==> src/rtl/bcd_display_mux.sv <==
// Two-digit multiplexed 7-segment driver for a packed BCD value, with a blanking gap between digits.
// Optional build macro LEADING_ZERO_BLANK_EN: blank the tens digit when it is 0.
module bcd_display_mux #(
    parameter int REFRESH_DIV  = 1000,
    parameter int BLANK_CYCLES = 16
) (
    input  logic       clk,
    input  logic       rst_n,
    input  logic       ena,
    input  logic [7:0] bcd_in,
    output logic [6:0] seg,
    output logic [1:0] dig_en,
    output logic       err
);

    localparam logic [15:0] SHOW_LAST = 16'(REFRESH_DIV - 1);
    localparam logic [15:0] GAP_LAST  = 16'(BLANK_CYCLES - 1);

    typedef enum logic [2:0] {
        IDLE  = 3'd0,
        SHOW0 = 3'd1,
        GAP0  = 3'd2,
        SHOW1 = 3'd3,
        GAP1  = 3'd4
    } state_t;

    state_t      state, state_nxt;
    logic [15:0] cnt, cnt_nxt;
    logic [3:0]  units_q, units_nxt;
    logic [3:0]  tens_q, tens_nxt;
    logic [6:0]  seg_q, seg_nxt;
    logic [1:0]  dig_en_q, dig_en_nxt;
    logic        err_q, err_nxt;

    function automatic logic [6:0] seg_decode(input logic [3:0] n);
        case (n)
            4'd0:    seg_decode = 7'h3F;
            4'd1:    seg_decode = 7'h06;
            4'd2:    seg_decode = 7'h5B;
            4'd3:    seg_decode = 7'h4F;
            4'd4:    seg_decode = 7'h66;
            4'd5:    seg_decode = 7'h6D;
            4'd6:    seg_decode = 7'h7D;
            4'd7:    seg_decode = 7'h07;
            4'd8:    seg_decode = 7'h7F;
            4'd9:    seg_decode = 7'h6F;
            default: seg_decode = 7'h40;
        endcase
    endfunction

    // Next state, phase counter and digit captures. Captures happen only on
    // the transition into a SHOW state, so mid-phase input changes are ignored.
    always_comb begin
        state_nxt = state;
        cnt_nxt   = cnt + 16'd1;
        units_nxt = units_q;
        tens_nxt  = tens_q;
        if (!ena) begin
            state_nxt = IDLE;
            cnt_nxt   = 16'd0;
        end else begin
            case (state)
                IDLE: begin
                    state_nxt = SHOW0;
                    cnt_nxt   = 16'd0;
                    units_nxt = bcd_in[3:0];
                end
                SHOW0: begin
                    if (cnt == SHOW_LAST) begin
                        state_nxt = GAP0;
                        cnt_nxt   = 16'd0;
                    end
                end
                GAP0: begin
                    if (cnt == GAP_LAST) begin
                        state_nxt = SHOW1;
                        cnt_nxt   = 16'd0;
                        tens_nxt  = bcd_in[7:4];
                    end
                end
                SHOW1: begin
                    if (cnt == SHOW_LAST) begin
                        state_nxt = GAP1;
                        cnt_nxt   = 16'd0;
                    end
                end
                GAP1: begin
                    if (cnt == GAP_LAST) begin
                        state_nxt = SHOW0;
                        cnt_nxt   = 16'd0;
                        units_nxt = bcd_in[3:0];
                    end
                end
                default: begin
                    state_nxt = IDLE;
                    cnt_nxt   = 16'd0;
                end
            endcase
        end
    end

    // Outputs are derived from the next state so the registered pins line up
    // with the state register; dig_en and seg always switch on the same edge.
    always_comb begin
        seg_nxt    = 7'h00;
        dig_en_nxt = 2'b00;
        case (state_nxt)
            SHOW0: begin
                dig_en_nxt = 2'b01;
                seg_nxt    = seg_decode(units_nxt);
            end
            SHOW1: begin
`ifdef LEADING_ZERO_BLANK_EN
                if (tens_nxt != 4'd0) begin
                    dig_en_nxt = 2'b10;
                    seg_nxt    = seg_decode(tens_nxt);
                end
`else
                dig_en_nxt = 2'b10;
                seg_nxt    = seg_decode(tens_nxt);
`endif
            end
            default: begin
                seg_nxt    = 7'h00;
                dig_en_nxt = 2'b00;
            end
        endcase
    end

    // Checking the held captures gives the one-cycle-after-capture latency.
    always_comb begin
        err_nxt = err_q | (units_q > 4'd9) | (tens_q > 4'd9);
    end

    always_ff @(posedge clk or negedge rst_n) begin
        if (!rst_n) begin
            state    <= IDLE;
            cnt      <= 16'd0;
            units_q  <= 4'd0;
            tens_q   <= 4'd0;
            seg_q    <= 7'h00;
            dig_en_q <= 2'b00;
            err_q    <= 1'b0;
        end else begin
            state    <= state_nxt;
            cnt      <= cnt_nxt;
            units_q  <= units_nxt;
            tens_q   <= tens_nxt;
            seg_q    <= seg_nxt;
            dig_en_q <= dig_en_nxt;
            err_q    <= err_nxt;
        end
    end

    assign seg    = seg_q;
    assign dig_en = dig_en_q;
    assign err    = err_q;

endmodule

==> config.mk <==
export PLATFORM = asap7
export DESIGN_NAME = bcd_display_mux
export DESIGN_NICKNAME = d
export VERILOG_FILES = /design/src/rtl/bcd_display_mux.sv
export SDC_FILE = /design/constraint.sdc
export NUM_CORES = 1
export LEC_CHECK = 0
export ABC_AREA = 1
export BUFFER_PORTS_ARGS = -buffer_cell BUFx4_ASAP7_75t_R
export CELL_PAD_IN_SITES_DETAIL_PLACEMENT = 2
export CELL_PAD_IN_SITES_GLOBAL_PLACEMENT = 2
export CORE_MARGIN = 1
export CORE_UTILIZATION = 37
export CORNER = TC
export DETAILED_ROUTE_END_ITERATION = 6
export GPL_ROUTABILITY_DRIVEN = 0
export PLACE_DENSITY = 0.88
export REMOVE_ABC_BUFFERS = 1
export SLEW_MARGIN = 0
export SYNTH_ARGS = -nofsm -noshare
export SYNTH_HDL_FRONTEND = slang
export SYNTH_SLANG_ARGS = --single-unit
==> constraint.sdc <==
# times in ps, capacitances in fF
create_clock -name clk -period 300 [get_ports clk]
set_input_delay 15 -clock clk [delete_from_list [all_inputs] [get_ports clk]]
set_output_delay 15 -clock clk [all_outputs]
set_load 5 [all_outputs]
==> results of run 1 <==
-- kinds of logic after synthesis --
logic type	synth area share (%)
AO/OA/AOI/OAI	17.5
buffers and inverters	8.30
flip-flops	38.2
other	0.119
AND/OR/NAND/NOR	35.9
-- registers in the layout, indices dropped and copies added, names as in the netlist --
name	flops
cnt	16
units_q	4
dig_en	2
seg	7
err	1
tens_q	4
state	3
-- tightest hold or removal path: stages --
cell and delay, ps:
BUFx2 15, BUFx4 26, NOR2x1 12, NOR2x1 13
-- through the flow --
stage               total power [mW]  util (%)  instance area [um2]  TNS (ps)  setup slack, ps
detailed placement             0.195      48.6                 46.7      -300            -38.8
global route                   0.290      52.3                 50.2      -588            -45.8
CTS                            0.281      51.9                 49.8      -281            -29.6
finish                         0.280      52.3                 50.2      -290            -29.4
floorplan                      0.166         -                 37.6      -202            -30.7
global placement               0.193      48.6                 46.7      -177            -27.7
-- final cells by class --
class	instances	area, um2
fillers	643	45.8
multi-input cells	177	20.2
flip-flops and latches	37	14.0
repair buffers	98	9.14
inverters	50	2.41
well taps	72	2.10
tie cells	37	1.62
clock buffers	6	0.539
clock inverters	2	0.160
-- where the power goes --
| part | leakage [nW] | switching (mW) | total (mW) | internal (mW) |
|---|---|---|---|---|
| combinational | 39.6 | 0.0533 | 0.0885 | 0.0351 |
| sequential | 5.85 | 0.00324 | 0.107 | 0.104 |
| clock | 0.759 | 0.0531 | 0.0842 | 0.0311 |
-- worst paths after layout --
check | slack, ps | start | cells past startpoint | endpoint
max in group asynchronous | 239 | rst_n | 3 | tens_q[0]
min reg2reg | 80 | cnt[3] | 3 | cnt[3]
min in group asynchronous | 23 | rst_n | 3 | cnt[1]
max reg2reg | -29 | cnt[5] | 11 | seg[3]
max | -29 | cnt[5] | 11 | seg[3]
min | 5 | bcd_in[7] | 4 | tens_q[3]
-- timing repair --
action / in CTS / in global routing
hold buffers: 5 / 0
hold endpoints to repair: 40 / 0
setup buffers: 15 / 4
endpoints found under the setup margin: 24 / 26
pin swaps: 34 / 22
cloned: 0 / 0
gates resized for setup: 13 / 3
-- placed cells by master (no fill, tap or decap), types with 4 or more instances in the layout --
| master | n |
|---|---|
| BUFx3 | 67 |
| INVx1 | 41 |
| DFFASRHQNx1 | 37 |
| TIEHIx1 | 37 |
| NAND2x1 | 29 |
| OAI21x1 | 29 |
| NAND2x2 | 20 |
| BUFx4 | 20 |
| AND3x1 | 17 |
| NOR2x1 | 13 |
| AOI21x1 | 12 |
| NAND3x1 | 12 |
| BUFx2 | 10 |
| AO21x1 | 8 |
| OR3x1 | 7 |
| NOR2x2 | 6 |
| OA21x2 | 6 |
| BUFx6f | 6 |
| AND2x4 | 5 |
| INVx2 | 5 |
| AND2x2 | 4 |
-- layer usage --
layer	vias to the layer above	track usage [%]	part of all wire, %
M4	19	1.75	3.4
M7	-	0	0
M5	0	1.28	1.8
M3	74	20.6	61
M2	1555	15.2	34
M1	1085	-	-
M6	0	0	0
==> results.md, run 1 <==
- Status: finished, violations left
- Failing checks: setup timing
- Fin Hold WS: about 4.8 ps
- Worst Setup Start Kind: flop
- Pin count of the biggest net entering global routing: 38
- Total GRT Usage: 8.16%
- Clock sinks: 37
- PD cells: around 5600 nW/um2
- Crit path required time: around 340 ps
- Post-Syn Instances: 271
- Cell total after placement: approximately 450
- First-pass GRT wire length: between 1000 and 1500 um
- Synthesized cell area: between 30 and 40 um2
- Asr flop ratio synth: between 90% and 100%
- Ports: 21
- Max-slew violation count: 0
- Residual DRC count: 0
- Iter 0 DRT Violations: 37
- Area Overhead vs Synth: 36.8%
- Critical Path AT: about 370 ps
- Global route overflow: 0
- Num CTS Buffers: 5
- Number of diodes: 0
- TritonCTS clock tree: built
- Peak Freq: 3040 MHz
- Worst hold-check path type: primary input to flop
- Largest cells by area after synthesis: DFFASRHQNx1 38%, OAI21x1 9.2%, NAND2x1 7.9%
- Max_cap viols: 0
- Detailed Routing Iterations Pass 1: 2
- Htree depth: 2
- Synthesis Warnings: 1
- Slowest CP cell: DFFASRHQNx1
- RSZ-0062 raised after global routing: yes
- Most frequent cell after synthesis: INVx1
- M2 Wirelength: 302 um
- CP max FO: 5
- Port bufs: 20
- Top cell family by delay on the critical path: simple AND/OR/NAND/NOR gates
- Worst Tran Pin Value: between 150 and 200 ps
- Post-route setup slack: -29.4 ps
- Most common flop cell mapped by yosys: DFFASRHQNx1
- Yosys top cell area share: around two fifths
- Die height: roughly 12 um
- Detail Route M3 WL: between 500 and 600 um
- Initial Utilization: between 30% and 40%
- Core Region: approximately 96 um2
- M4 WL post-DR: around 30 um
- Routed via count: 2733
- CP Cell Sequence: NAND2x1 -> NOR2x1 -> NAND2x2 -> NOR3x2 -> BUFx6f -> NAND3x1 -> NAND2x2 -> INVx4 -> NAND2x2 -> AO21x2 -> OAI21x1
- Crit-path max cell delay: between 80 and 90 ps
- Width of the die: 12.0 um
- DR WL/cell: between 1.5 and 2 um
- Setup crit end kind: flop
- Worst path bufs/invs: 2
- Period Utilization, post-route: 110%
- Site row count: 36
- Synth Register Bits: 37
- Vias per Instance: ~5.7
- Number of global-route vias before repair: around 2900
- Final nets: 417
- Largest area contributor in the netlist: DFFASRHQNx1
- Hpwl dp: slightly below 700 um
- Layout cell share with drive strength beyond 1: about two fifths
- Final hold viol count: 0
- Routed wire length: ~890 um
- Routed Antenna Nets: 0
- CTS Buffer Depth: 2
- Worst setup path category: flop to flop
- Leakage: around 46 nW
- Final Skew: 6.46 ps
- Clock-pin slew on the worst setup and hold paths: between 40 and 50 ps
- Register area share after synthesis: 38.2%
- Full die area: 143 um2
- Skew-Pair Late Insertion Delay: between 50 and 60 ps
- Post-synth cell types: 27
- Clock Root Buffer: BUFx2
- Headroom to the max-slew limit: 47.1%
- Most frequent cell on the critical path: NAND2x2
- Final setup viols: 22
- Mean Syn Cell Area: around 0.14 um2
- Non-filler instance count after layout: around 480
- Top cells by count, synth: 43 x INVx1, 37 x DFFASRHQNx1, 33 x NAND2x1
- Max IR drop VDD: 2.14 mV
- Post-layout minimum cycle time: 329 ps
No activity file was read; power rests on OpenSTA's default activity.
==> run 2, diff against run 1 <==
--- a/config.mk
+++ b/config.mk
@@ -7,10 +7,10 @@
 export LEC_CHECK = 0
 export ABC_AREA = 1
 export BUFFER_PORTS_ARGS = -buffer_cell BUFx4_ASAP7_75t_R
-export CELL_PAD_IN_SITES_DETAIL_PLACEMENT = 2
-export CELL_PAD_IN_SITES_GLOBAL_PLACEMENT = 2
+export CELL_PAD_IN_SITES_DETAIL_PLACEMENT = 1
+export CELL_PAD_IN_SITES_GLOBAL_PLACEMENT = 1
 export CORE_MARGIN = 1
-export CORE_UTILIZATION = 37
+export CORE_UTILIZATION = 44
 export CORNER = TC
 export DETAILED_ROUTE_END_ITERATION = 6
 export GPL_ROUTABILITY_DRIVEN = 0
==> results.md, run 2 (synthesis gave the netlist of run 1 again) <==
- Global route overflow: 0
- Net switching power figure: 0.109 mW
- Leakage: 46.5 nW
- Critical Path AT: about 380 ps
- Width of the die: 11.1 um
- Worst Tran Pin Value: 174 ps
- Reg with most FFs: cnt
- Setup crit end kind: flop
- Top cell family by delay on the critical path: simple AND/OR/NAND/NOR gates
- RSZ-0062 raised after global routing: yes
- Headroom to the max-slew limit: 45.8%
- Initial Utilization: 45.4%
- Die height: around 11 um
- Routed Antenna Nets: 0
- Number of global-route vias before repair: roughly 2900
- P_int: 0.186 mW
- First-pass GRT wire length: about 1300 um
- Routed wire length: about 800 um
- Most common cell after layout, fill and taps aside: BUFx3
- Layout cell share with drive strength beyond 1: between 40% and 50%
- Cell Area, Placed: ~46 um2
- Final instance area: roughly 50 um2
- Status: finished, violations left
- Post-layout minimum cycle time: between 300 and 400 ps
- Core Region: 80.8 um2
- Worst hold-check path type: primary input to flop
- Ports: 21
- Pin count of the biggest net entering global routing: 38
- TritonCTS clock tree: built
- Number of diodes: 0
- Residual DRC count: 0
- Clock Root Buffer: BUFx2
- Routed via count: about 2800
- Failing checks: setup timing
- Gate power share: 29.8%
- Max FFs per register: 16
- Slowest CP cell: DFFASRHQNx1
- Port bufs: 20
- Area Overhead vs Synth: 36.9%
- PD cells: approximately 6000 nW/um2
- Final setup viols: 23
- Cell total after placement: 441
- Worst path bufs/invs: 3
- Commonest non-fill, non-tap cells in the layout: 68 x BUFx3, 38 x INVx1, 37 x DFFASRHQNx1, 37 x TIEHIx1
- Final Skew: between 5 and 6 ps
- Final hold viol count: 0
- Worst Setup Start Kind: flop
- CP Cell Sequence: INVx1 -> AND3x1 -> INVx2 -> NOR3x2 -> AO21x1 -> NAND2x2 -> OAI21x1 -> INVx1 -> NAND2x1 -> NAND2x1 -> NAND2x2
- Skew-Pair Late Insertion Delay: roughly 56 ps
- Reg power frac: a little over a third
- Sw frac: between 30% and 40%
- Clock sinks: 37
- Vias per Instance: between 5 and 6
- Non-filler instance count after layout: ~470
- Max_cap viols: 0
- Final TNS setup: -451 ps
- Iter 0 DRT Violations: 36
- Max IR drop VDD: 1.70 mV
- Crit path required time: around 340 ps
- Htree depth: 2
- Num CTS Buffers: 5
- Crit-path max cell delay: 77 ps
- Max-slew violation count: 0
- Clock-pin slew on the worst setup and hold paths: between 30 and 40 ps
- Hpwl dp: approximately 600 um
- Full die area: roughly 120 um2
- DR WL/cell: between 1.5 and 2 um
- Total GRT Usage: under 10%
- Final Power: approximately 0.29 mW
- Detailed Routing Iterations Pass 1: 4
- Post-route setup slack: -39.5 ps
- Period Utilization, post-route: 113%
- CTS Buffer Depth: 2
- CP max FO: 6
- Clock share of power: around a third
- Worst setup path category: flop to flop
- Site row count: 33
- Fin Hold WS: 4.45 ps
- Final nets: 418
- Peak Freq: between 2000 and 3000 MHz
-- run 2: layout make-up --
type,count,area [um2]
clock buffers,7,0.773
multi-input cells,177,20.2
repair buffers,99,9.16
fillers,625,30.6
inverters,50,2.45
flip-flops and latches,37,14.0
well taps,66,1.92
tie cells,37,1.62
clock inverters,1,0.0875
-- run 2: worst min-delay path, stage by stage --
cell    delay (ps)
BUFx2           15
BUFx4           26
NOR2x1          12
NOR2x1          13
-- run 2: power groups by stage --
stage / registers (mW) / clock network, mW / logic (mW)
after floorplan: 0.111 / 0 / 0.0550
after detailed placement: 0.111 / 0 / 0.0834
after global placement: 0.111 / 0 / 0.0819
final: 0.107 / 0.0997 / 0.0877
after global routing: 0.107 / 0.105 / 0.0923
after CTS: 0.107 / 0.0993 / 0.0875
-- run 2: path summary, 6_finish.rpt --
kind,startpoint,endpoint,slack (ps),cells after the start
min reg2reg,err,err,77,2
min in group asynchronous,rst_n,cnt[6],21,3
max reg2reg,state[1],seg[0],-40,11
min,bcd_in[7],tens_q[3],4,4
max,state[1],seg[0],-40,11
max in group asynchronous,rst_n,seg[4],238,3
-- run 2: layer usage --
layer	vias to the layer above	track usage, %	wire length (um)
M6	0	0	0
M2	1613	15.0	274
M4	21	1.99	30
M1	1087	-	-
M7	-	0	0
M5	0	1.87	17
M3	66	20.7	496
-- run 2: stage by stage --
step | worst slack (ps) | utilization [%]
6_report | -39.5 | 62.2
4_1_cts | -29.3 | 61.1
5_1_grt | -48.0 | 62.2
2_1_floorplan | -30.7 | -
3_5_place_dp | -30.0 | 57.4
3_3_place_gp | -27.4 | 57.4
-- run 2: repair_timing --
item,4_1_cts,5_1_grt
setup buffers,11,8
hold buffers,6,0
gates resized for setup,13,5
hold endpoints to repair,41,0
pin swaps,30,20
setup endpoints to repair,23,26
gates cloned,0,0
==> run 3, diff against run 2 <==
--- a/config.mk
+++ b/config.mk
@@ -14,7 +14,8 @@
 export CORNER = TC
 export DETAILED_ROUTE_END_ITERATION = 6
 export GPL_ROUTABILITY_DRIVEN = 0
-export PLACE_DENSITY = 0.88
+export HOLD_SLACK_MARGIN = 2.0
+export PLACE_DENSITY_LB_ADDON = 0.1
 export REMOVE_ABC_BUFFERS = 1
 export SLEW_MARGIN = 0
 export SYNTH_ARGS = -nofsm -noshare
==> results.md, run 3 (synthesis gave the netlist of run 1 again) <==
- Clock-pin slew on the worst setup and hold paths: about 36 ps
- Port bufs: 20
- Layout cell share with drive strength beyond 1: between 40 and 50%
- Reg power frac: between 30% and 40%
- Peak Freq: approximately 3100 MHz
- Worst hold-check path type: primary input to flop
- Multi-input gate area: around 20 um2
- DR WL/cell: roughly 1.6 um
- Max-slew violation count: 0
- Setup crit end kind: flop
- Ports: 21
- P_int: around 0.18 mW
- Reg with most FFs: cnt
- Post-layout minimum cycle time: roughly 330 ps
- Final nets: between 400 and 500
- Vias per Instance: roughly 5.6
- Number of diodes: 0
- Htree depth: 2
- Leakage: 47.8 nW
- Clock share of power: roughly 34%
- Clock sinks: 37
- Sw frac: between 30% and 40%
- Detailed Routing Iterations Pass 1: 4
- Most common cell after layout, fill and taps aside: BUFx3
- Die height: about 11 um
- Worst Tran Pin Value: between 150 and 200 ps
- Routed wire length: between 700 and 800 um
- Num CTS Buffers: 5
- Commonest non-fill, non-tap cells in the layout: 60 x BUFx3, 38 x INVx1, 37 x DFFASRHQNx1, 37 x TIEHIx1
- Headroom to the max-slew limit: ~47%
- Worst setup path category: flop to flop
- Period Utilization, post-route: 109%
- Iter 0 DRT Violations: 63
- Max_cap viols: 0
- Critical Path AT: approximately 360 ps
- Routed via count: ~2700
- Core Region: roughly 81 um2
- First-pass GRT wire length: roughly 1300 um
- Residual DRC count: 0
- CTS Buffer Depth: 2
- Initial Utilization: between 40 and 50%
- Global route overflow: 0
- RSZ-0062 raised after global routing: yes
- CP max FO: 6
- Net switching power figure: about 0.10 mW
- Hpwl dp: slightly below 600 um
- Total GRT Usage: between 7 and 8%
- TritonCTS clock tree: built
- Sequential cell area: around 14 um2
- Max IR drop VDD: between 1.5 and 2 mV
- Failing checks: setup timing
- Gate power share: 29.0%
- Worst Setup Start Kind: flop
- Final Util: 62.8%
- Fillers: ~600
- Full die area: 124 um2
- Max FFs per register: 16
- Area Overhead vs Synth: 38.2%
- PD cells: ~5700 nW/um2
- Clock Root Buffer: BUFx2
- Site row count: 33
- Status: finished, violations left
- Final setup viols: 22
- Final hold viol count: 0
- Pin count of the biggest net entering global routing: 38
- Width of the die: about 11 um
- Number of global-route vias before repair: around 2800
- Crit path required time: approximately 340 ps
- Skew-Pair Late Insertion Delay: about 53 ps
- Final Skew: roughly 4.7 ps
- Routed Antenna Nets: 0
- Post-route setup slack: -27.1 ps
- Fin Hold WS: 9.37 ps
==> run 3: final timing paths <==
check	start	endpoint	slack (ps)	cells past startpoint
worst max register to register	cnt[7]	seg[0]	-27	13
worst min register to register	units_q[3]	units_q[3]	73	3
worst max-delay path	cnt[7]	seg[0]	-27	13
min in group asynchronous	rst_n	units_q[3]	26	3
worst min-delay path	bcd_in[7]	tens_q[3]	9	4
max in group asynchronous	rst_n	cnt[8]	238	3
==> run 3: power groups by stage <==
stage | clock, mW | combinational [mW] | sequential, mW
after floorplan | 0 | 0.0550 | 0.111
after global placement | 0 | 0.0805 | 0.111
after detailed placement | 0 | 0.0813 | 0.111
after CTS | 0.0987 | 0.0834 | 0.107
after global routing | 0.103 | 0.0878 | 0.108
final | 0.0974 | 0.0838 | 0.107
==> run 3: critical path: stages (launching register included) <==
cell and delay [ps]:
DFFASRHQNx1 75, NAND2x2 27, BUFx6f 22, NOR2x2 11, NAND2x2 17, NOR3x2 21
AO21x1 31, NAND2x2 26, INVx4 14, NAND2x2 16, INVx2 9, NAND2x1 11
NAND2x1 14, NAND2x2 13
==> run 3: layout make-up <==
type                            count  area share (%)
Timing Repair Buffer               97            18.2
Multi-Input combinational cell    177            40.6
Sequential cell                    37            27.6
Tap cell                           66            3.79
Tie cell                           37            3.19
Inverter                           50            4.88
Clock buffer                        8            1.67
==> run 3: metal layers <==
layer	up-vias	GRT usage (%)	routed length, um	share of wire [%]
M2	1503	15.1	270	35
M7	-	0	0	0
M1	1081	-	-	-
M5	0	1.56	17	2.2
M4	20	1.89	25	3.3
M3	54	19.5	452	59
M6	0	0	0	0
==> run 3: timing repair <==
item | 4_1_cts | 5_1_grt
endpoints found under the setup margin | 23 | 25
pin swaps | 31 | 22
setup buffers | 10 | 8
resized for setup | 17 | 9
hold buffers | 7 | 0
endpoints found under the hold margin | 42 | 0
==> run 3: stage by stage <==
stage,setup TNS [ps],power (mW),setup slack [ps],cell area [um2],instances
6_report,-276,0.289,-27.1,50.8,472
5_1_grt,-556,0.298,-39.4,50.8,472
4_1_cts,-177,0.289,-26.5,49.9,465
3_5_place_dp,-213,0.192,-27.9,46.5,441
3_3_place_gp,-162,0.191,-24.1,46.5,441
2_1_floorplan,-202,0.166,-30.7,37.6,301
